The PDK used here is ASAP7 with modified .lib files: the timing, capacitance and power values were changed, while the .lef, .gds and wire RC files are unchanged. All results below are for the modified .lib, and differ from what the original PDK gives.

## config.mk

```make
export PLATFORM = asap7
export DESIGN_NAME = draw_sequencer_flat
export DESIGN_NICKNAME = d
export VERILOG_FILES = /design/src/rtl/draw_sequencer_if.sv /design/src/rtl/draw_sequencer.sv /design/src/flat_wrapper.sv
export SDC_FILE = /design/constraint.sdc
export NUM_CORES = 1
export LEC_CHECK = 0
export BUFFER_PORTS_ARGS = -buffer_cell BUFx2_ASAP7_75t_R
export CAP_MARGIN = 40
export CORE_MARGIN = 0.75
export CORE_UTILIZATION = 59
export CORNER = TC
export DETAILED_ROUTE_END_ITERATION = 12
export HOLD_SLACK_MARGIN = 2.0
export PLACE_DENSITY = 0.89
export SETUP_SLACK_MARGIN = 40.0
export SLEW_MARGIN = 20
export SYNTH_ARGS = -nofsm -noshare
export SYNTH_HDL_FRONTEND = slang
export SYNTH_SLANG_ARGS = --single-unit
export TC_NLDM_LIB_FILES = /design/modified/asap7sc7p5t_AO_RVT_TT_nldm_211120.lib /design/modified/asap7sc7p5t_INVBUF_RVT_TT_nldm_220122.lib /design/modified/asap7sc7p5t_OA_RVT_TT_nldm_211120.lib /design/modified/asap7sc7p5t_SIMPLE_RVT_TT_nldm_211120.lib /design/modified/asap7sc7p5t_SEQ_RVT_TT_nldm_220123.lib
export TNS_END_PERCENT = 50
```

## constraint.sdc

```tcl
# times in ps, capacitances in fF
create_clock -name clk -period 980 [get_ports clk]
set_clock_uncertainty 15 [all_clocks]
set_input_delay 49 -clock clk [delete_from_list [all_inputs] [get_ports clk]]
set_output_delay 49 -clock clk [all_outputs]
set_load 5 [all_outputs]
```

## src/rtl/draw_sequencer_if.sv

```systemverilog
// Drawer-client and VGA plot bundle between draw_sequencer (master) and the
// drawers / VGA adapter side (slave).
interface draw_sequencer_if #(
    parameter int N_CLIENTS = 4
) ();
    logic [N_CLIENTS-1:0]   client_start;
    logic [N_CLIENTS-1:0]   client_done;
    logic [9*N_CLIENTS-1:0] client_x;
    logic [8*N_CLIENTS-1:0] client_y;
    logic [3*N_CLIENTS-1:0] client_colour;
    logic [N_CLIENTS-1:0]   client_plot;
    logic [8:0]             vga_x;
    logic [7:0]             vga_y;
    logic [2:0]             vga_colour;
    logic                   vga_plot;

    modport master (
        output client_start, vga_x, vga_y, vga_colour, vga_plot,
        input  client_done, client_x, client_y, client_colour, client_plot
    );

    modport slave (
        input  client_start, vga_x, vga_y, vga_colour, vga_plot,
        output client_done, client_x, client_y, client_colour, client_plot
    );
endinterface

```

## src/rtl/draw_sequencer.sv

```systemverilog
// Runs enabled drawer clients one at a time over a level start/done handshake and
// forwards the active client's on-screen pixels as a registered plot stream.
module draw_sequencer #(
    parameter int N_CLIENTS = 4,
    parameter int TIMEOUT   = 200000,
    parameter int X_MAX     = 320,
    parameter int Y_MAX     = 240,
    localparam int IDX_W    = (N_CLIENTS > 1) ? $clog2(N_CLIENTS) : 1
) (
    input  logic                 clk,
    input  logic                 rst_n,
    input  logic                 req,
    input  logic [N_CLIENTS-1:0] en_mask,
    draw_sequencer_if.master     bus,
    output logic [IDX_W-1:0]     cur_idx,
    output logic                 done,
    output logic                 timeout_err
);
    localparam int TMR_W = $clog2(TIMEOUT + 1);
    localparam logic [IDX_W-1:0] LAST_IDX = IDX_W'(N_CLIENTS - 1);
    localparam logic [TMR_W-1:0] TMR_LAST = TMR_W'(TIMEOUT - 1);

    typedef enum logic [2:0] {
        ST_IDLE, ST_SELECT, ST_RUN, ST_RELEASE, ST_DONE
    } state_t;

    state_t               state_q, state_d;
    logic [IDX_W-1:0]     idx_q, idx_d;
    logic [N_CLIENTS-1:0] mask_q, mask_d;
    logic [TMR_W-1:0]     timer_q, timer_d;
    logic                 terr_q, terr_d;
    logic [8:0]           vga_x_q, vga_x_d;
    logic [7:0]           vga_y_q, vga_y_d;
    logic [2:0]           vga_col_q, vga_col_d;
    logic                 vga_plot_q, vga_plot_d;

    logic [8:0] sel_x;
    logic [7:0] sel_y;
    logic [2:0] sel_col;
    logic       sel_plot;
    logic       sel_done;

    function automatic logic on_screen(input logic [8:0] x, input logic [7:0] y);
        return (int'(x) < X_MAX) && (int'(y) < Y_MAX);
    endfunction

    always_comb begin
        sel_x    = bus.client_x[9*idx_q +: 9];
        sel_y    = bus.client_y[8*idx_q +: 8];
        sel_col  = bus.client_colour[3*idx_q +: 3];
        sel_plot = bus.client_plot[idx_q];
        sel_done = bus.client_done[idx_q];
    end

    always_comb begin
        state_d = state_q;
        idx_d   = idx_q;
        mask_d  = mask_q;
        timer_d = timer_q;
        terr_d  = terr_q;
        // Dropping req overrides every state, including a pending timeout.
        if (!req) begin
            state_d = ST_IDLE;
        end else begin
            case (state_q)
                ST_IDLE: begin
                    mask_d  = en_mask;
                    idx_d   = '0;
                    terr_d  = 1'b0;
                    state_d = ST_SELECT;
                end
                ST_SELECT: begin
                    if (mask_q[idx_q]) begin
                        timer_d = '0;
                        state_d = ST_RUN;
                    end else if (idx_q == LAST_IDX) begin
                        state_d = ST_DONE;
                    end else begin
                        idx_d = idx_q + IDX_W'(1);
                    end
                end
                ST_RUN: begin
                    timer_d = timer_q + TMR_W'(1);
                    if (sel_done) begin
                        state_d = ST_RELEASE;
                    end else if (timer_q == TMR_LAST) begin
                        terr_d  = 1'b1;
                        state_d = ST_RELEASE;
                    end
                end
                ST_RELEASE: begin
                    if (idx_q == LAST_IDX) begin
                        state_d = ST_DONE;
                    end else begin
                        idx_d   = idx_q + IDX_W'(1);
                        state_d = ST_SELECT;
                    end
                end
                default: state_d = state_q;
            endcase
        end
    end

    // Pixel path: one register stage, coordinates hold between plots.
    always_comb begin
        vga_plot_d = req && (state_q == ST_RUN) && sel_plot && on_screen(sel_x, sel_y);
        vga_x_d    = vga_plot_d ? sel_x   : vga_x_q;
        vga_y_d    = vga_plot_d ? sel_y   : vga_y_q;
        vga_col_d  = vga_plot_d ? sel_col : vga_col_q;
    end

    always_ff @(posedge clk or negedge rst_n) begin
        if (!rst_n) begin
            state_q    <= ST_IDLE;
            idx_q      <= '0;
            mask_q     <= '0;
            timer_q    <= '0;
            terr_q     <= 1'b0;
            vga_x_q    <= '0;
            vga_y_q    <= '0;
            vga_col_q  <= '0;
            vga_plot_q <= 1'b0;
        end else begin
            state_q    <= state_d;
            idx_q      <= idx_d;
            mask_q     <= mask_d;
            timer_q    <= timer_d;
            terr_q     <= terr_d;
            vga_x_q    <= vga_x_d;
            vga_y_q    <= vga_y_d;
            vga_col_q  <= vga_col_d;
            vga_plot_q <= vga_plot_d;
        end
    end

    always_comb begin
        bus.client_start = '0;
        if (state_q == ST_RUN) begin
            bus.client_start[idx_q] = 1'b1;
        end
    end

    assign done           = (state_q == ST_DONE);
    assign cur_idx        = idx_q;
    assign timeout_err    = terr_q;
    assign bus.vga_x      = vga_x_q;
    assign bus.vga_y      = vga_y_q;
    assign bus.vga_colour = vga_col_q;
    assign bus.vga_plot   = vga_plot_q;
endmodule

```

## src/flat_wrapper.sv

```systemverilog
// flat-port wrapper written by rule: the top's interface ports become plain ports
module draw_sequencer_flat 
#(
    parameter int N_CLIENTS = 4,
    parameter int TIMEOUT   = 200000,
    parameter int X_MAX     = 320,
    parameter int Y_MAX     = 240,
    localparam int IDX_W    = (N_CLIENTS > 1) ? $clog2(N_CLIENTS) : 1
)
  (clk, rst_n, req, en_mask, cur_idx, done, timeout_err, bus_client_start, bus_vga_x, bus_vga_y, bus_vga_colour, bus_vga_plot, bus_client_done, bus_client_x, bus_client_y, bus_client_colour, bus_client_plot);
  draw_sequencer_if #(.N_CLIENTS(N_CLIENTS)) bus_i ();
  input  logic clk;
  input  logic rst_n;
  input  logic req;
  input  logic [N_CLIENTS-1:0] en_mask;
  output logic [IDX_W-1:0] cur_idx;
  output logic done;
  output logic timeout_err;
  output wire logic [$bits(bus_i.client_start)-1:0] bus_client_start;
  output wire logic [$bits(bus_i.vga_x)-1:0] bus_vga_x;
  output wire logic [$bits(bus_i.vga_y)-1:0] bus_vga_y;
  output wire logic [$bits(bus_i.vga_colour)-1:0] bus_vga_colour;
  output wire logic [$bits(bus_i.vga_plot)-1:0] bus_vga_plot;
  input wire logic [$bits(bus_i.client_done)-1:0] bus_client_done;
  input wire logic [$bits(bus_i.client_x)-1:0] bus_client_x;
  input wire logic [$bits(bus_i.client_y)-1:0] bus_client_y;
  input wire logic [$bits(bus_i.client_colour)-1:0] bus_client_colour;
  input wire logic [$bits(bus_i.client_plot)-1:0] bus_client_plot;
  assign bus_client_start = bus_i.client_start;
  assign bus_vga_x = bus_i.vga_x;
  assign bus_vga_y = bus_i.vga_y;
  assign bus_vga_colour = bus_i.vga_colour;
  assign bus_vga_plot = bus_i.vga_plot;
  assign bus_i.client_done = bus_client_done;
  assign bus_i.client_x = bus_client_x;
  assign bus_i.client_y = bus_client_y;
  assign bus_i.client_colour = bus_client_colour;
  assign bus_i.client_plot = bus_client_plot;
  draw_sequencer #(.N_CLIENTS(N_CLIENTS), .TIMEOUT(TIMEOUT), .X_MAX(X_MAX), .Y_MAX(Y_MAX)) u_core (.clk(clk), .rst_n(rst_n), .req(req), .en_mask(en_mask), .bus(bus_i), .cur_idx(cur_idx), .done(done), .timeout_err(timeout_err));
endmodule
```

## asap7_excerpts/config.mk

```make
# From asap7/config.mk (excerpt)
# A value set with ?= is a default, which the design's own settings replace.
export DONT_USE_CELLS          = *x1p*_ASAP7* *xp*_ASAP7*
export DONT_USE_CELLS          += SDF* ICG*
export IO_PLACER_H             ?= M4
export IO_PLACER_V             ?= M5
export PLACE_DENSITY ?= 0.60
export MIN_ROUTING_LAYER       ?= M2
export MIN_CLK_ROUTING_LAYER   ?= M4
export MAX_ROUTING_LAYER       ?= M7
```

## asap7_excerpts/tech.lef

```lef
# From asap7/lef/asap7_tech_1x_201209.lef (excerpt)
LAYER M2
  TYPE ROUTING ;
  DIRECTION HORIZONTAL ;
  WIDTH 0.018 ;
  PITCH 0.045 0.036 ;
END M2
LAYER M3
  TYPE ROUTING ;
  DIRECTION VERTICAL ;
  PITCH 0.036 ;
  WIDTH 0.018 ;
END M3
LAYER M4
  TYPE ROUTING ;
  DIRECTION HORIZONTAL ;
  PITCH 0.048 ;
  WIDTH 0.024 ;
END M4
LAYER M5
  TYPE ROUTING ;
  DIRECTION VERTICAL ;
  PITCH 0.048 ;
  WIDTH 0.024 ;
END M5
LAYER M6
  TYPE ROUTING ;
  DIRECTION HORIZONTAL ;
  PITCH 0.064 ;
  WIDTH 0.032 ;
END M6
LAYER M7
  TYPE ROUTING ;
  DIRECTION VERTICAL ;
  PITCH 0.064 ;
  WIDTH 0.032 ;
  TYPE ROUTING ;
  DIRECTION VERTICAL ;
END M7
# From asap7/lef/asap7sc7p5t_28_R_1x_220121a.lef (excerpt)
SITE asap7sc7p5t
  CLASS CORE ;
  SIZE 0.054 BY 0.270 ;
END asap7sc7p5t
```

## asap7_excerpts/setRC.tcl

```tcl
# From asap7/setRC.tcl (excerpt)
# kohm/um and fF/um, for estimates until the routed wires are extracted.
set_layer_rc -layer M2 -resistance 4.62311E-02 -capacitance 1.84542E-01
set_layer_rc -layer M3 -resistance 3.63251E-02 -capacitance 1.53955E-01
set_layer_rc -layer M4 -resistance 2.03083E-02 -capacitance 1.89434E-01
set_layer_rc -layer M5 -resistance 1.93005E-02 -capacitance 1.71593E-01
set_layer_rc -layer M6 -resistance 1.18619E-02 -capacitance 1.76146E-01
set_layer_rc -layer M7 -resistance 1.25311E-02 -capacitance 1.47030E-01
set_wire_rc -signal -resistance 3.23151E-02 -capacitance 1.73323E-01
set_wire_rc -clock -resistance 5.13971E-02 -capacitance 1.44549E-01
```

## asap7_excerpts/modified/cells.lib

```liberty
/* Modified .lib (not the original ASAP7 values) */
/* An excerpt, not the whole library; the values are the modified ones that the flow read. It holds,
   for a selection of cell families, the type with the most instances after synthesis of run 1. Some
   cells of the worst setup path after synthesis of run 1 are included. Some of that path's arcs
   have their delay table, with only the index points near the path's slews and loads. Of an arc's
   conditions, only those that set its delay on the path are kept. Further tables are examples, with
   their first few index points only. Units and nominal conditions, the same in each file, are given
   once. Everything else is left out. */
/* /design/modified/asap7sc7p5t_AO_RVT_TT_nldm_211120.lib (modified) */
library (asap7sc7p5t_AO_RVT_TT_nldm_211120) {
  delay_model : table_lookup;
  capacitive_load_unit (1,ff);
  leakage_power_unit : "1pW";
  time_unit : "1ps";
  voltage_unit : "1V";
  input_threshold_pct_fall : 50;
  input_threshold_pct_rise : 50;
  nom_voltage : 0.7;
  output_threshold_pct_fall : 50;
  output_threshold_pct_rise : 50;
  slew_lower_threshold_pct_fall : 10;
  slew_lower_threshold_pct_rise : 10;
  slew_upper_threshold_pct_fall : 90;
  slew_upper_threshold_pct_rise : 90;
  lu_table_template (delay_template_7x7_x1) {
    variable_1 : input_net_transition;
    variable_2 : total_output_net_capacitance;
  }
  power_lut_template (power_template_7x7_x1) {
    variable_1 : input_transition_time;
    variable_2 : total_output_net_capacitance;
  }
  cell (AO211x2_ASAP7_75t_R) {
    area : 0.23328;
    pin (Y) {
      direction : output;
      function : "(A1 * A2) + (B) + (C)";
      max_capacitance : 92.16;
      timing () {
        related_pin : "A1";
        timing_sense : positive_unate;
        timing_type : combinational;
        cell_rise (delay_template_7x7_x1) {
          index_1 ("10, 20, 40");
          index_2 ("1.44, 2.88, 5.76");
          values ( \
            "41.0577, 46.7127, 56.2958", \
            "45.4499, 51.072, 60.6162", \
            "54.7592, 60.3334, 69.888" \
          );
        }
      }
    }
    pin (A1) {
      direction : input;
      capacitance : 0.958931;
    }
    pin (A2) {
      direction : input;
      capacitance : 0.903533;
    }
    pin (B) {
      direction : input;
      capacitance : 0.869342;
    }
    pin (C) {
      direction : input;
      capacitance : 0.911461;
    }
  }
  cell (AO221x1_ASAP7_75t_R) {
    area : 0.1458;
    pin (Y) {
      direction : output;
      function : "(A1 * A2) + (B1 * B2) + (C)";
      max_capacitance : 46.08;
      timing () {
        related_pin : "B2";
        timing_sense : positive_unate;
        timing_type : combinational;
        when : "(A1 * !A2 * B1 * !C)";
        cell_rise (delay_template_7x7_x1) {
          index_1 ("20, 40, 80");
          index_2 ("0.72, 1.44");
          values ( \
            "37.7934, 43.1652", \
            "43.4497, 48.9437", \
            "52.1052, 57.7725" \
          );
        }
      }
    }
    pin (A1) {
      direction : input;
      capacitance : 0.500225;
    }
    pin (A2) {
      direction : input;
      capacitance : 0.463862;
    }
    pin (B1) {
      direction : input;
      capacitance : 0.548906;
    }
    pin (B2) {
      direction : input;
      capacitance : 0.514051;
    }
    pin (C) {
      direction : input;
      capacitance : 0.510557;
    }
  }
  cell (AO22x1_ASAP7_75t_R) {
    area : 0.13122;
    pin (Y) {
      direction : output;
      function : "(A1 * A2) + (B1 * B2)";
      max_capacitance : 46.08;
      timing () {
        related_pin : "A1";
        timing_sense : positive_unate;
        timing_type : combinational;
        when : "(A2 * !B1 * B2)";
        cell_rise (delay_template_7x7_x1) {
          index_1 ("10, 20, 40");
          index_2 ("2.88, 5.76");
          values ( \
            "46.7058, 63.6064", \
            "50.0615, 66.972", \
            "56.0438, 73.0002" \
          );
        }
      }
    }
    pin (A1) {
      direction : input;
      capacitance : 0.395683;
    }
    pin (A2) {
      direction : input;
      capacitance : 0.433091;
    }
    pin (B1) {
      direction : input;
      capacitance : 0.420748;
    }
    pin (B2) {
      direction : input;
      capacitance : 0.448849;
    }
  }
  cell (AO22x2_ASAP7_75t_R) {
    area : 0.1458;
    pin (Y) {
      direction : output;
      function : "(A1 * A2) + (B1 * B2)";
      max_capacitance : 92.16;
      timing () {
        related_pin : "A2";
        timing_sense : positive_unate;
        timing_type : combinational;
        when : "(A1 * !B1 * !B2)";
        cell_rise (delay_template_7x7_x1) {
          index_1 ("20, 40");
          index_2 ("1.44, 2.88");
          values ( \
            "38.9624, 44.2624", \
            "47.3259, 52.6748" \
          );
        }
      }
    }
    pin (A1) {
      direction : input;
      capacitance : 0.540806;
    }
    pin (A2) {
      direction : input;
      capacitance : 0.592199;
    }
    pin (B1) {
      direction : input;
      capacitance : 0.578876;
    }
    pin (B2) {
      direction : input;
      capacitance : 0.619984;
    }
  }
  cell (AOI211x1_ASAP7_75t_R) {
    area : 0.17496;
    leakage_power () {
      value : 122.222;
    }
    pin (Y) {
      direction : output;
      function : "(!A1 * !B * !C) + (!A2 * !B * !C)";
      max_capacitance : 46.08;
      internal_power () {
        related_pin : "C";
        when : "(!A1 * !A2 * !B)";
        rise_power (power_template_7x7_x1) {
          index_1 ("5, 10");
          index_2 ("0.72, 1.44");
          values ( \
            "0.235108, 0.238193", \
            "0.229357, 0.232335" \
          );
        }
      }
    }
    pin (A1) {
      direction : input;
      capacitance : 0.870633;
    }
    pin (A2) {
      direction : input;
      capacitance : 0.959361;
    }
    pin (B) {
      direction : input;
      capacitance : 0.933512;
    }
    pin (C) {
      direction : input;
      capacitance : 1.02204;
    }
  }
}
/* /design/modified/asap7sc7p5t_INVBUF_RVT_TT_nldm_220122.lib (modified) */
library (asap7sc7p5t_INVBUF_RVT_TT_nldm_211120) {
  lu_table_template (delay_template_7x7_x1) {
    variable_1 : input_net_transition;
    variable_2 : total_output_net_capacitance;
  }
  cell (BUFx2_ASAP7_75t_R) {
    area : 0.0729;
    leakage_power () {
      value : 200.546;
    }
    pin (Y) {
      direction : output;
      function : "A";
      max_capacitance : 92.16;
    }
    pin (A) {
      direction : input;
      capacitance : 0.518251;
    }
  }
  cell (BUFx4f_ASAP7_75t_R) {
    area : 0.11664;
    pin (Y) {
      direction : output;
      function : "A";
      max_capacitance : 184.32;
      timing () {
        related_pin : "A";
        timing_sense : positive_unate;
        timing_type : combinational;
        cell_rise (delay_template_7x7_x1) {
          index_1 ("20, 40");
          index_2 ("5.76, 11.52");
          values ( \
            "39.0772, 48.5769", \
            "47.3103, 56.9309" \
          );
        }
      }
    }
    pin (A) {
      direction : input;
      capacitance : 0.974064;
    }
  }
  cell (INVx1_ASAP7_75t_R) {
    area : 0.04374;
    leakage_power () {
      value : 83.3888;
    }
    pin (Y) {
      direction : output;
      function : "!A";
      max_capacitance : 46.08;
    }
    pin (A) {
      direction : input;
      capacitance : 0.638526;
    }
  }
  cell (INVx2_ASAP7_75t_R) {
    area : 0.05832;
    pin (Y) {
      direction : output;
      function : "!A";
      max_capacitance : 92.16;
      timing () {
        related_pin : "A";
        timing_sense : negative_unate;
        timing_type : combinational;
        cell_rise (delay_template_7x7_x1) {
          index_1 ("20, 40");
          index_2 ("2.88, 5.76, 11.52");
          values ( \
            "14.5228, 20.3649, 31.4706", \
            "19.6818, 27.255, 38.8082" \
          );
        }
      }
    }
    pin (A) {
      direction : input;
      capacitance : 1.22859;
    }
  }
}
/* /design/modified/asap7sc7p5t_OA_RVT_TT_nldm_211120.lib (modified) */
library (asap7sc7p5t_OA_RVT_TT_nldm_211120) {
  lu_table_template (delay_template_7x7_x1) {
    variable_1 : input_net_transition;
    variable_2 : total_output_net_capacitance;
  }
  power_lut_template (power_template_7x7_x1) {
    variable_1 : input_transition_time;
    variable_2 : total_output_net_capacitance;
  }
  cell (OA211x2_ASAP7_75t_R) {
    area : 0.11664;
    leakage_power () {
      value : 190.135;
    }
    pin (Y) {
      direction : output;
      function : "(A1 * B * C) + (A2 * B * C)";
      max_capacitance : 92.16;
      timing () {
        related_pin : "A1";
        timing_sense : positive_unate;
        timing_type : combinational;
        cell_rise (delay_template_7x7_x1) {
          index_1 ("5, 10, 20");
          index_2 ("1.44, 2.88");
          values ( \
            "25.5282, 29.5909", \
            "26.8955, 30.9633", \
            "29.8989, 33.952" \
          );
        }
      }
      internal_power () {
        related_pin : "C";
        when : "(!A1 * A2 * B)";
        rise_power (power_template_7x7_x1) {
          index_1 ("5, 10, 20");
          index_2 ("1.44, 2.88, 5.76");
          values ( \
            "0.215292, 0.222364, 0.231399", \
            "0.213037, 0.220268, 0.229924", \
            "0.211431, 0.218108, 0.227183" \
          );
        }
      }
    }
    pin (A1) {
      direction : input;
      capacitance : 0.449045;
    }
    pin (A2) {
      direction : input;
      capacitance : 0.475555;
    }
    pin (B) {
      direction : input;
      capacitance : 0.362307;
    }
    pin (C) {
      direction : input;
      capacitance : 0.372098;
    }
  }
}
/* /design/modified/asap7sc7p5t_SIMPLE_RVT_TT_nldm_211120.lib (modified) */
library (asap7sc7p5t_SIMPLE_RVT_TT_nldm_211120) {
  lu_table_template (delay_template_7x7_x1) {
    variable_1 : input_net_transition;
    variable_2 : total_output_net_capacitance;
  }
  cell (AND2x2_ASAP7_75t_R) {
    area : 0.08748;
    leakage_power () {
      value : 283.096;
    }
    pin (Y) {
      direction : output;
      function : "(A * B)";
      max_capacitance : 92.16;
      timing () {
        related_pin : "A";
        timing_sense : positive_unate;
        timing_type : combinational;
        cell_rise (delay_template_7x7_x1) {
          index_1 ("5, 10");
          index_2 ("1.44, 2.88, 5.76");
          values ( \
            "28.0589, 33.2329, 42.2223", \
            "29.8079, 34.9664, 43.9904" \
          );
        }
      }
    }
    pin (A) {
      direction : input;
      capacitance : 0.367328;
    }
    pin (B) {
      direction : input;
      capacitance : 0.400005;
    }
  }
  cell (NAND2x1_ASAP7_75t_R) {
    area : 0.08748;
    leakage_power () {
      value : 115.869;
    }
    pin (Y) {
      direction : output;
      function : "(!A) + (!B)";
      max_capacitance : 46.08;
      timing () {
        related_pin : "A";
        timing_sense : negative_unate;
        timing_type : combinational;
        cell_rise (delay_template_7x7_x1) {
          index_1 ("5, 10");
          index_2 ("0.72, 1.44");
          values ( \
            "14.3204, 18.411", \
            "16.6876, 20.9125" \
          );
        }
      }
    }
    pin (A) {
      direction : input;
      capacitance : 0.92087;
    }
    pin (B) {
      direction : input;
      capacitance : 0.921008;
    }
  }
  cell (NOR2x1_ASAP7_75t_R) {
    area : 0.08748;
    leakage_power () {
      value : 137.045;
    }
    pin (Y) {
      direction : output;
      function : "(!A * !B)";
      max_capacitance : 46.08;
      timing () {
        related_pin : "A";
        timing_sense : negative_unate;
        timing_type : combinational;
        cell_rise (delay_template_7x7_x1) {
          index_1 ("5, 10, 20");
          index_2 ("0.72, 1.44");
          values ( \
            "9.97086, 12.985", \
            "11.5862, 14.6242", \
            "14.151, 17.5314" \
          );
        }
      }
    }
    pin (A) {
      direction : input;
      capacitance : 0.981333;
    }
    pin (B) {
      direction : input;
      capacitance : 0.996836;
    }
  }
  cell (OR3x1_ASAP7_75t_R) {
    area : 0.08748;
    leakage_power () {
      value : 178.804;
    }
    pin (Y) {
      direction : output;
      function : "(A) + (B) + (C)";
      max_capacitance : 46.08;
      timing () {
        related_pin : "A";
        timing_sense : positive_unate;
        timing_type : combinational;
        cell_rise (delay_template_7x7_x1) {
          index_1 ("5, 10");
          index_2 ("0.72, 1.44, 2.88");
          values ( \
            "20.8884, 25.693, 34.8237", \
            "23.5192, 28.3148, 37.4599" \
          );
        }
      }
    }
    pin (A) {
      direction : input;
      capacitance : 0.550103;
    }
    pin (B) {
      direction : input;
      capacitance : 0.514348;
    }
    pin (C) {
      direction : input;
      capacitance : 0.514614;
    }
  }
  cell (TIEHIx1_ASAP7_75t_R) {
    area : 0.04374;
    leakage_power () {
      value : 1.13111;
    }
    pin (H) {
      direction : output;
      function : "1";
    }
  }
}
/* /design/modified/asap7sc7p5t_SEQ_RVT_TT_nldm_220123.lib (modified) */
library (asap7sc7p5t_SEQ_RVT_TT_nldm_220123) {
  lu_table_template (delay_template_7x7) {
    variable_1 : input_net_transition;
    variable_2 : total_output_net_capacitance;
  }
  power_lut_template (passive_power_template_7x1) {
    variable_1 : input_transition_time;
  }
  cell (DFFASRHQNx1_ASAP7_75t_R) {
    area : 0.37908;
    leakage_power () {
      value : 331.838;
    }
    pin (QN) {
      direction : output;
      function : "IQN";
      max_capacitance : 46.08;
      timing () {
        related_pin : "CLK";
        timing_sense : non_unate;
        timing_type : rising_edge;
        cell_fall (delay_template_7x7) {
          index_1 ("5, 10, 20");
          index_2 ("2.88, 5.76");
          values ( \
            "55.1172, 66.1291", \
            "56.5352, 67.5471", \
            "59.2911, 70.3049" \
          );
        }
      }
    }
    pin (CLK) {
      direction : input;
      capacitance : 0.361061;
      internal_power () {
        when : "(!D * !RESETN * !SETN * !QN)";
        rise_power (passive_power_template_7x1) {
          index_1 ("5, 10, 20");
          values ( \
            "0.269684, 0.266749, 0.26182" \
          );
        }
      }
    }
    pin (D) {
      direction : input;
      capacitance : 0.43811;
    }
    pin (RESETN) {
      direction : input;
      capacitance : 0.577036;
    }
    pin (SETN) {
      direction : input;
      capacitance : 0.841971;
    }
    ff (IQN,IQNN) {
      clear : "!SETN";
      clocked_on : "CLK";
      next_state : "!D";
      preset : "!RESETN";
    }
  }
}
```

Results with the modified .lib:
* Yosys cells after proc, flatten, opt, wreduce, memory -nomap -nowiden
Index checks and enable logic that the tools add are counted.
Operators by class: mux-type cells 24, equality and inequality tests 13, add/subtract/negate cells 2, shifts and indexed selects 3, reduce and logical (&&, ||, !) cells 14, magnitude comparators 4, multipliers 2
Operators with widths (number):
- $pmux 18 s2 | 1
- $shiftx 36x7->9 | 1
- $shiftx 32x6->8 | 1
- $add 18x1->18 const B | 1
- $eq 18x18->1 const B | 1
- $mux 18 | 1
- $mux 3 | 6
- $pmux 3 s4 | 1
- $shiftx 12x5->3 | 1
- $lt 9x9->1 const B | 1
- $reduce_and 3->1 | 3
- $lt 8x8->1 const B | 1
- $ne 4x2->1 const B | 2
- $bmux 1 s2 | 3
- $eq 3x2->1 const B | 2
- $mul 4x2->6 const A | 1
- $mux 1 | 6
- $pmux 2 s3 | 1
- $logic_and 1x1->1 | 5
- $ne 5x1->1 const B | 1
- $mul 2x2->4 const A | 1
- $mux 2 | 2
- $mux 4 | 1
- $ne 2x1->1 const B | 2
- 14 further kinds | 16
Word-level totals: input port bits 95, output and inout bits 29, logic and storage cells 71, register bits after elaboration 49

* Logic depth before layout (Yosys ltp)
Gate-level depths: netlist of run 1.
depth after elaboration 5, depth in mapped cells 10, gate-level depth less buffers 5

* Worst setup path after synthesis of run 1
Ideal clock, no wire load.
kind register -> register, from register u_core.idx_q[0], in the netlist u_core.cur_idx[0], to register u_core.vga_col_q[0], in the netlist u_core.bus.vga_colour[0], library setup time 18.2 ps, arrival 408.1 ps, period minus slack after synthesis 441.3 ps, setup slack 538.7 ps, path buffers 3, stages on the path, launching flop included 9, required time 946.8 ps, cells stage by stage DFFASRHQNx1 -> INVx2 -> BUFx4f -> AO211x2 -> AO22x1 -> AO221x1 -> BUFx3 -> BUFx4f -> AO22x2
Between the ends: longest elaborated chain between the ends 5, elaborated cells between the ends (all ways) 12, those cells by class mul: 2; order compare: 2; shift: 3; mux: 2; reduce/logical: 3
RTL lines:
- start: declaration | RTL line draw_sequencer.sv:28 | logic [IDX_W-1:0] idx_q, idx_d;
- start signal: assignment | RTL line draw_sequencer.sv:125 | idx_q <= idx_d;
- $mul 4x2->6 | RTL line draw_sequencer.sv:48 | sel_x = bus.client_x[9*idx_q +: 9];
- $shiftx 36x7->9 | RTL line draw_sequencer.sv:48
- $lt 9x9->1 | RTL line draw_sequencer.sv:44 | return (int'(x) < X_MAX) && (int'(y) < Y_MAX);
- $logic_and 1x1->1 | RTL line draw_sequencer.sv:44
- $logic_and 1x1->1 | RTL line draw_sequencer.sv:106 | vga_plot_d = req && (state_q == ST_RUN) && sel_plot && on_screen(sel_x, sel_y);
- end signal: assignment | RTL line draw_sequencer.sv:131 | vga_col_q <= vga_col_d;
- end: declaration | RTL line draw_sequencer.sv:34 | logic [2:0] vga_col_q, vga_col_d;
Parallel ways exist; a longest one is shown, timed or not. The select of a mux whose other input is x is not followed. A chain may end at the register's enable or synchronous reset.

* Worst setup path after layout of run 1
from register u_core.idx_q[0], in the netlist u_core.cur_idx[0], to register u_core.vga_x_q[1], in the netlist u_core.bus.vga_x[1]
Between the ends: longest elaborated chain between the ends 5, elaborated cells between the ends (all ways) 10, those cells by class mul: 1; order compare: 2; shift: 2; mux: 2; reduce/logical: 3
RTL lines:
- $mul 4x2->6 | RTL line draw_sequencer.sv:48
- $shiftx 36x7->9 | RTL line draw_sequencer.sv:48
- $lt 9x9->1 | RTL line draw_sequencer.sv:44
- $logic_and 1x1->1 | RTL line draw_sequencer.sv:44
- $logic_and 1x1->1 | RTL line draw_sequencer.sv:106
- end signal: assignment | RTL line draw_sequencer.sv:129 | vga_x_q <= vga_x_d;
- end: declaration | RTL line draw_sequencer.sv:32 | logic [8:0] vga_x_q, vga_x_d;
Parallel ways exist; a longest one is shown, timed or not. The select of a mux whose other input is x is not followed.

* Cells and area after synthesis of run 1, for the excerpt's cell types
Instances and area:
- INVx1 | number 67, area of all instances 2.931 µm²
- DFFASRHQNx1 | number 49, area of all instances 18.575 µm²
- NAND2x1 | number 42, area of all instances 3.674 µm²
- OA211x2 | number 39, area of all instances 4.549 µm²
- AOI211x1 | number 24, area of all instances 4.199 µm²
- AND2x2 | number 21, area of all instances 1.837 µm²
- BUFx2 | number 20, area of all instances 1.458 µm²
- AO211x2 | number 15, area of all instances 3.499 µm²
- OR3x1 | number 12, area of all instances 1.050 µm²
- NOR2x1 | number 11, area of all instances 0.962 µm²
- AO22x2 | number 9, area of all instances 1.312 µm²
- AO22x1 | number 9, area of all instances 1.181 µm²
- BUFx4f | number 4, area of all instances 0.467 µm²
- INVx2 | number 2, area of all instances 0.117 µm²
- AO221x1 | number 1, area of all instances 0.146 µm²
- TIEHIx1 | number 1, area of all instances 0.044 µm²
- other types (21) | number 111, area of all instances 12.014 µm²
- all cells | number 437, area of all instances 58.014 µm²

* Worst setup path after synthesis of run 1, arc by arc
Ideal clock, no wire load.
Start of the path: kind register -> register, launch clock arrival 0.0 ps
Arcs:
- DFFASRHQNx1 | pins CLK to QN, transitions rise to fall, slew at the input 0.0 ps, fanout 8, load capacitance 4.05 fF, cell delay 58.2 ps, arrival at the output 58.2 ps
- INVx2 | pins A to Y, transitions fall to rise, slew at the input 37.4 ps, fanout 4, load capacitance 3.47 fF, cell delay 20.5 ps, arrival at the output 78.7 ps
- BUFx4f | pins A to Y, transitions rise to rise, slew at the input 23.8 ps, fanout 10, load capacitance 9.43 fF, cell delay 46.7 ps, arrival at the output 125.4 ps
- AO211x2 | pins A1 to Y, transitions rise to rise, slew at the input 39.2 ps, fanout 3, load capacitance 2.45 fF, cell delay 58.3 ps, arrival at the output 183.7 ps
- AO22x1 | pins A1 to Y, transitions rise to rise, slew at the input 25.6 ps, fanout 5, load capacitance 3.95 fF, cell delay 58.0 ps, arrival at the output 241.7 ps
- AO221x1 | pins B2 to Y, transitions rise to rise, slew at the input 57.2 ps, fanout 1, load capacitance 0.61 fF, cell delay 46.3 ps, arrival at the output 288.1 ps
- BUFx3 | pins A to Y, transitions rise to rise, slew at the input 19.8 ps, fanout 9, load capacitance 4.40 fF, cell delay 39.4 ps, arrival at the output 327.4 ps
- BUFx4f | pins A to Y, transitions rise to rise, slew at the input 27.3 ps, fanout 10, load capacitance 5.91 fF, cell delay 42.3 ps, arrival at the output 369.8 ps
- AO22x2 | pins A2 to Y, transitions rise to rise, slew at the input 27.4 ps, fanout 1, load capacitance 0.44 fF, cell delay 38.4 ps, arrival at the output 408.1 ps
End of the path: arrival 408.1 ps, required time 946.8 ps, setup slack 538.7 ps

Results with the modified .lib:
==> out/qor.txt, run 1 <==
FINAL LAYOUT
-----------------------------------------------------------------------------------------------
Fin cells                                                                                   668
Synthesis-to-layout area growth                                                           21.8%
Post-layout util                                                                          73.6%
Nets                                                                                        690
Ant. Diodes                                                                                   0
Share of layout cells above drive strength 1                                              42.4%

CTS
-----------------------------------------------------------------------------------------------
CTS tree                                                                                   done
Clock input transition at the sequential cells of the worst setup and hold paths          74 ps
H-tree depth                                                                                  2
Clock insertion delay at the later pin of the skew report                                 95 ps
Num CTS Buffers                                                                               5
Number of buffers between clock root and the deepest sink                                     2
Sink Count                                                                                   49
Clock Root Buffer                                                                  BUFx2_ASAP7_75t_R

ROUTING
-----------------------------------------------------------------------------------------------
DRT iter0 DRCs                                                                               88
Drt pass-1 iters                                                                              4
Avg Vias per Cell                                                                          7.08
Final Routed Wirelength                                                                 1250 um
Via count                                                                                  4727
Average wire length per cell after detail routing                                       1.87 um
Residual antenna-violating net count after detailed routing                                   0
DR DRC count                                                                                  0

STA
-----------------------------------------------------------------------------------------------
Actual slew at the worst max-slew pin                                                    231 ps
Final hold violations                                                                         0
Time the worst path needs with I/O delays and setup                                      673 ps
Period utilisation layout                                                                 68.7%
Unrepaired setup endpoints after global routing                                           false
Fin Setup TNS                                                                              0 ps
Peak Freq                                                                              1490 MHz
Max-slew headroom                                                                         27.7%
Setup-failing EPs final                                                                       0
Worst Setup Slack, final                                                                 307 ps
Final number of max-transition violations                                                     0

YOSYS
-----------------------------------------------------------------------------------------------
Area share of the largest cell type after synthesis                                       32.0%
Post-synthesis async set-or-reset flop share                                               100%
Top-count cell post-synth                                                          INVx1_ASAP7_75t_R
Ranking of synthesized cells by instance count                                     67 x INVx1_ASAP7_75t_R, 49 x DFFASRHQNx1_ASAP7_75t_R, 42 x NAND2x1_ASAP7_75t_R
Count of warnings emitted by yosys                                                            1
Synthesized cell area                                                                58.0 sq um
Primary FF master, synth                                                           DFFASRHQNx1_ASAP7_75t_R
Number of standard cells after synthesis                                                    437
Library cell occupying the most area in the post-synthesis netlist                 DFFASRHQNx1_ASAP7_75t_R
Sequential-to-total area share from yosys stat                                            32.0%
Avg Synthesized Cell Area                                                           0.133 sq um
Cell variety after synth                                                                     37
Most area-consuming cells after synthesis                                          DFFASRHQNx1_ASAP7_75t_R 32%, OA211x2_ASAP7_75t_R 7.8%, AOI211x1_ASAP7_75t_R 7.2%
#FFs+latches synth                                                                           49

SETUP PATH
-----------------------------------------------------------------------------------------------
Maximum net fanout on the critical path                                                      31
Kind of launch point of the worst setup path                                               flop
Critical path type                                                                 flop to flop
Crit path arrival time                                                                   732 ps
R2R depth                                                                                     5
Worst endpoint required time                                                            1039 ps
CP endpoint kind                                                                           flop

PWR
-----------------------------------------------------------------------------------------------
Power density cells                                                                5100 nW/um^2
Leakage                                                                               0.0697 uW
Highest ir drop seen on vdd                                                             1950 uV

FLOORPLANNING
-----------------------------------------------------------------------------------------------
Die boundary height                                                                     11.4 um
Chip width                                                                              11.4 um
Effective utilization at floorplan                                                        60.4%
Ports                                                                                       124
Placement Rows                                                                               36
Full die area                                                                         130 sq um
Core Footprint                                                                       96.1 sq um

GRT
-----------------------------------------------------------------------------------------------
Maximum number of pins on one net before global-route repair                                 58
All-layer global routing usage                                                            11.3%
Vias in the first global route                                                             4577
Global-route wire length before repair                                                  2020 um
Grt ovf                                                                                       0

RUN
-----------------------------------------------------------------------------------------------
Count of max-cap constraint violations                                                        0

PLACEMENT
-----------------------------------------------------------------------------------------------
Detailed-placement wirelength estimate                                                   951 um
Cells after DPL                                                                             649
Routability cong.                                                                         0.560
Port Buffers                                                                                123
Post-placement worst setup slack                                                         326 ps

WORST HOLD PATH
-----------------------------------------------------------------------------------------------
Class of the tightest hold or removal check                                        input pin to async pin

OUTCOME
-----------------------------------------------------------------------------------------------
Status                                                                             complete, no violations

-- path summary, 6_finish.rpt --
| check | startpoint | slack (ps) | endpoint |
|---|---|---|---|
| worst max-delay path | u_core.cur_idx[0] | 307 | u_core.bus.vga_x[1] |
| worst min-delay path | rst_n | 8 | u_core.bus.vga_x[4] |
| worst max register to register | u_core.cur_idx[0] | 307 | u_core.bus.vga_x[1] |
| worst min register to register | u_core.timer_q[12] | 38 | u_core.timer_q[12] |
| max in group asynchronous | rst_n | 898 | u_core.timer_q[5] |
| min in group clk | bus_client_x[14] | 12 | u_core.bus.vga_x[5] |
-- layout by cell type (no fill, tap or decap), drive strengths merged --
| cell type | n |
|---|---|
| OAI21 | 10 |
| AOI21 | 4 |
| OA22 | 3 |
| AO21 | 20 |
| TIEHI | 49 |
| AND4 | 10 |
| OA21 | 8 |
| OR4 | 5 |
| INV | 72 |
| OR2 | 7 |
| OA211 | 39 |
| NAND2 | 42 |
| AND5 | 1 |
| AO221 | 1 |
| NOR2 | 11 |
| AND2 | 21 |
| AOI211 | 24 |
| NAND3 | 1 |
| NOR3 | 5 |
| OA31 | 1 |
| OR5 | 2 |
| OR3 | 12 |
| AO22 | 18 |
| AO32 | 1 |
| OAI22 | 3 |
| BUF | 145 |
| AO211 | 15 |
| AND3 | 14 |
| DFFASRHQN | 49 |
| AOI22 | 3 |
-- worst max-delay path, stage by stage, from the launching register on --
cell,delay (ps)
DFFASRHQNx1_ASAP7_75t_R,103
INVx2_ASAP7_75t_R,86
AO211x2_ASAP7_75t_R,93
AO22x1_ASAP7_75t_R,126
AO221x1_ASAP7_75t_R,141
AO22x2_ASAP7_75t_R,73
-- timing repair --
| item | 4_1_cts | 5_1_grt |
|---|---|---|
| hold buffers | 9 | 0 |
| resized for setup | 0 | 0 |
| hold endpoints to repair | 5 | 0 |
| setup buffers | 0 | 0 |
-- routing by layer --
layer	vias up	GRT usage, %	wire length [um]
M3	369	23.9	628
M6	0	0	0
M4	66	2.89	145
M2	2491	25.2	425
M5	0	3.18	49
M7	-	0	0
M1	1801	-	-
-- cell families after synthesis --
group	Yosys count	synth area share, %
AO/OA/AOI/OAI	150	35.7
other	1	0.0754
flip-flops	49	32.0
AND/OR/NAND/NOR	131	21.0
buffers and inverters	106	11.1
-- report_power, final --
| part | internal, uW | total (uW) | switching, uW | leakage (uW) |
|---|---|---|---|---|
| sequential | 82.3 | 104 | 21.4 | 0.00861 |
| combinational | 101 | 227 | 126 | 0.0594 |
| clock | 11.5 | 30.2 | 18.7 | 0.00167 |
-- sequential cells by signal, summed over array words and instances, names as in the netlist --
name / count
u_core.bus.vga_colour: 3
u_core.bus.vga_y: 8
u_core.bus.vga_x: 9
u_core.bus.vga_plot: 1
u_core.cur_idx: 2
u_core.mask_q: 4
u_core.timer_q: 18
u_core.timeout_err: 1
u_core.state_q: 3
-- layout make-up --
type	count	area, sq um
well taps	72	2.10
fillers	462	25.4
tie cells	49	2.14
flip-flops and latches	49	18.6
multi-input cells	281	32.9
repair buffers	139	10.9
clock buffers	6	0.685
inverters	70	3.13
clock inverters	2	0.204
-- through the flow --
step | total power, uW | cell area [sq um] | hold slack [ps]
after floorplan | 293 | 60.1 | 16.6
after global placement | 318 | 68.0 | 38.7
after detailed placement | 324 | 68.5 | 40.3
after CTS | 353 | 70.0 | 11.1
after global routing | 373 | 70.7 | 9.30
final | 360 | 70.7 | 8.02
No activity file was read; power rests on OpenSTA's default activity.
==> run 2, diff against run 1 <==
--- a/config.mk
+++ b/config.mk
@@ -8,11 +8,11 @@
 export BUFFER_PORTS_ARGS = -buffer_cell BUFx2_ASAP7_75t_R
 export CAP_MARGIN = 40
 export CORE_MARGIN = 0.75
-export CORE_UTILIZATION = 59
+export CORE_UTILIZATION = 49
 export CORNER = TC
 export DETAILED_ROUTE_END_ITERATION = 12
 export HOLD_SLACK_MARGIN = 2.0
-export PLACE_DENSITY = 0.89
+export PLACE_DENSITY = 0.79
 export SETUP_SLACK_MARGIN = 40.0
 export SLEW_MARGIN = 20
 export SYNTH_ARGS = -nofsm -noshare
==> constraint.sdc (replaced) <==
# times in ps, capacitances in fF
create_clock -name clk -period 545 [get_ports clk]
set_clock_uncertainty 15 [all_clocks]
set_input_delay 27.25 -clock clk [delete_from_list [all_inputs] [get_ports clk]]
set_output_delay 27.25 -clock clk [all_outputs]
set_load 5 [all_outputs]
Results with the modified .lib:
==> run 2 against run 1 <==
Effect of this change:
- sequential power is 75% higher
- clock power is 58% higher
- largest cell class unchanged
- hold slack better by 5.5 ps
- combinational power is 86% higher
- count of clock-buffer cells in the layout stayed put
- largest power group unchanged
- core utilization is 12 points lower
- global-route usage is 1.1 points lower
- register-to-register slack worse by 250 ps
- sequential share of layout area is 0.72 points lower
- first-iteration DRC count is 27% higher
- final area is 2.8% higher
- sequential cell count stayed put
- critical endpoint is now bus_client_start[3]
==> out/qor.txt, run 2 (synthesized netlist as in run 1, its figures left out) <==
SETUP PATH
-----------------------------------------------------------------------------------------------
Crit path arrival time                                                                   448 ps   was 732 ps
Worst endpoint required time                                                             503 ps   was 1039 ps
CP endpoint kind                                                                   primary output   was flop
Startpoint of the most critical setup path                                         u_core.cur_idx[0]   unchanged
CP endpoint                                                                        bus_client_start[3]   was u_core.bus.vga_x[1]
Critical Path Slowest Stage Cell                                                   BUFx3_ASAP7_75t_R   was AO221x1_ASAP7_75t_R
Sequence of cells on the critical path                                             BUFx6f > BUFx3 > NOR2x1 > AND3x1 > BUFx2   was INVx2 > AO211x2 > AO22x1 > AO221x1 > AO22x2
Kind of launch point of the worst setup path                                               flop   unchanged
R2r endpoint                                                                       u_core.bus.vga_y[0]   was u_core.bus.vga_x[1]
Setup slack, reg-to-reg                                                                   59 ps   was 307 ps
Critical path type                                                                 flop to primary output   was flop to flop
Delay of the slowest cell on the worst path                                              103 ps   was 141 ps
Maximum net fanout on the critical path                                                      49   was 31
R2R depth                                                                                     8   was 5
Worst R2R Start                                                                    u_core.cur_idx[0]   unchanged

STA
-----------------------------------------------------------------------------------------------
Period utilisation layout                                                                 90.0%
Fin Setup TNS                                                                              0 ps   unchanged
Worst slack on hold paths                                                               13.5 ps   was 8.02 ps
Final hold violations                                                                         0   unchanged
Final number of max-transition violations                                                     0   unchanged
Time the worst path needs with I/O delays and setup                                      491 ps
Max-slew headroom                                                                         40.2%   was 27.7%
Unrepaired setup endpoints after global routing                                            true   was false
Setup-failing EPs final                                                                       0   unchanged
Worst Setup Slack, final                                                                54.3 ps   was 307 ps
Actual slew at the worst max-slew pin                                                    191 ps   was 231 ps
Peak Freq                                                                              2040 MHz

FLOORPLANNING
-----------------------------------------------------------------------------------------------
Chip width                                                                              12.4 um   was 11.4 um
Die boundary height                                                                     12.4 um   was 11.4 um
Core Footprint                                                                        117 sq um   was 96.1 sq um
Full die area                                                                         153 sq um   was 130 sq um
Placement Rows                                                                               40   was 36
Effective utilization at floorplan                                                        49.5%   was 60.4%
Ports                                                                                       124   unchanged

CTS
-----------------------------------------------------------------------------------------------
Number of post-CTS setup repair buffers                                                       0   unchanged
Clock insertion delay at the later pin of the skew report                                 93 ps   was 95 ps
Number of buffers between clock root and the deepest sink                                     2   unchanged
CTS tree                                                                                   done   unchanged
Sink Count                                                                                   49   unchanged
Num CTS Buffers                                                                               5   unchanged
Clock input transition at the sequential cells of the worst setup and hold paths          36 ps   was 74 ps
Clock Root Buffer                                                                  BUFx4_ASAP7_75t_R   was BUFx2_ASAP7_75t_R
H-tree depth                                                                                  2   unchanged

ROUTING
-----------------------------------------------------------------------------------------------
DRT iter0 DRCs                                                                              112   was 88
Length of routed wiring on M2                                                            439 um   was 425 um
Final Routed Wirelength                                                                 1270 um   was 1250 um
Residual antenna-violating net count after detailed routing                                   0   unchanged
Avg Vias per Cell                                                                          6.81   was 7.08
DR DRC count                                                                                  0   unchanged
M3 wire length                                                                           639 um   was 628 um
Via count                                                                                  4829   was 4727
Drt pass-1 iters                                                                              3   was 4
Sum of M4 wire segment lengths after detailed routing                                    134 um   was 145 um
Average wire length per cell after detail routing                                       1.79 um   was 1.87 um

WORST HOLD PATH
-----------------------------------------------------------------------------------------------
Startpoint of the most critical hold path                                            en_mask[3]
Number of cells on the worst hold path                                                        4
Class of the tightest hold or removal check                                        input pin to flop   was input pin to async pin

GRT
-----------------------------------------------------------------------------------------------
Maximum number of pins on one net before global-route repair                                 50   was 58
All-layer global routing usage                                                            10.3%   was 11.3%
Grt ovf                                                                                       0   unchanged
Global-route wire length before repair                                                  2080 um   was 2020 um
Vias in the first global route                                                             4711   was 4577

FINAL LAYOUT
-----------------------------------------------------------------------------------------------
Nets                                                                                        724   was 690
Synthesis-to-layout area growth                                                           25.3%   was 21.8%
Share of layout cells above drive strength 1                                              45.6%   was 42.4%
FILL cells                                                                                  591   was 462
Ant. Diodes                                                                                   0   unchanged
Footprint of the multi-input gates                                                   33.0 sq um   was 32.9 sq um
Most frequent cells in the layout                                                  165 x BUFx2_ASAP7_75t_R, 67 x INVx1_ASAP7_75t_R, 49 x DFFASRHQNx1_ASAP7_75t_R, 49 x TIEHIx1_ASAP7_75t_R, 42 x NAND2x1_ASAP7_75t_R   was 137 x BUFx2_ASAP7_75t_R, 67 x INVx1_ASAP7_75t_R, 49 x DFFASRHQNx1_ASAP7_75t_R, 49 x TIEHIx1_ASAP7_75t_R, 42 x NAND2x1_ASAP7_75t_R
Area of all sequential standard cells                                                18.6 sq um   unchanged
Fin cells                                                                                   709   was 668
Most common cell after layout, fill and taps aside                                 BUFx2_ASAP7_75t_R   unchanged
Max reg flops                                                                                18   unchanged
Register name with the most flops                                                  u_core.timer_q   unchanged

PWR
-----------------------------------------------------------------------------------------------
Share of total power in sequential cells                                                  27.9%   was 28.8%
Tot Pwr                                                                                  653 uW   was 360 uW
Share of total power in the clock network                                                  7.3%   was 8.4%
Leakage                                                                               0.0713 uW   was 0.0697 uW
Power density cells                                                                8990 nW/um^2   was 5100 nW/um^2
Portion of total power attributed to combinational logic                                  64.8%   was 62.9%
Internal Power                                                                           357 uW   was 195 uW
Highest ir drop seen on vdd                                                             4060 uV   was 1950 uV
Switching part of the total                                                               45.4%   was 46.0%
Sw power                                                                                 297 uW   was 166 uW

RUN
-----------------------------------------------------------------------------------------------
Count of max-cap constraint violations                                                        0   unchanged

PLACEMENT
-----------------------------------------------------------------------------------------------
Post-placement worst setup slack                                                        57.7 ps   was 326 ps
Detailed-placement wirelength estimate                                                   954 um   was 951 um
Routability cong.                                                                         0.565   was 0.560
Port Buffers                                                                                123   unchanged
Cells after DPL                                                                             660   was 649

OUTCOME
-----------------------------------------------------------------------------------------------
Status                                                                             complete, no violations   unchanged

==> run 2: worst min path at each step <==
stage                                     endpoint  slack, ps
after floorplan           u_core.bus.vga_colour[0]         -5
final                             u_core.mask_q[3]         14
after global routing              u_core.mask_q[3]          9
after detailed placement        u_core.timer_q[12]         39
after CTS                         u_core.mask_q[2]         11
after global placement          u_core.timer_q[12]         38
==> run 2: what timing repair did <==
action	in CTS	in global routing
resized for setup	0	2
hold buffers	42	0
endpoints found under the setup margin	0	18
hold endpoints to repair	67	0
==> run 2: power by group through the flow <==
stage | Clock, uW | Sequential (uW) | Combinational [uW]
after detailed placement | 0 | 186 | 399
final | 47.8 | 182 | 423
after global placement | 0 | 185 | 393
after CTS | 47.8 | 182 | 422
after global routing | 50.7 | 185 | 445
after floorplan | 0 | 177 | 351
==> run 2: critical path, delay by kind of cell, from the launching register on <==
| family | cells | cell delay, ps |
|---|---|---|
| flops | 1 | 59 |
| buf+inv | 3 | 211 |
| simple gates | 2 | 81 |
==> run 2: metal layers <==
metal  GRT usage (%)  part of all wire, %  vias to the layer above
M5              3.27                  4.4                        0
M3              21.5                   50                      324
M7                 0                    0                        -
M4              2.84                   11                       77
M6                 0                    0                        0
M1                 -                    -                     1868
M2              22.5                   35                     2560
==> run 2: area by class of cell <==
| cell class | instances | area share, % |
|---|---|---|
| flip-flops and latches | 49 | 25.6 |
| multi-input cells | 281 | 45.3 |
| tie cells | 49 | 2.95 |
| well taps | 80 | 3.21 |
| clock buffers | 6 | 0.903 |
| inverters | 70 | 4.31 |
| repair buffers | 173 | 17.6 |
| clock inverters | 1 | 0.0803 |
==> run 2: stage by stage <==
step           utilization, %  cell area (sq um)
2_1_floorplan               -               60.1
3_3_place_gp             58.7               68.8
3_5_place_dp             58.7               68.8
4_1_cts                  62.0               72.6
5_1_grt                  62.0               72.7
6_report                 62.0               72.7
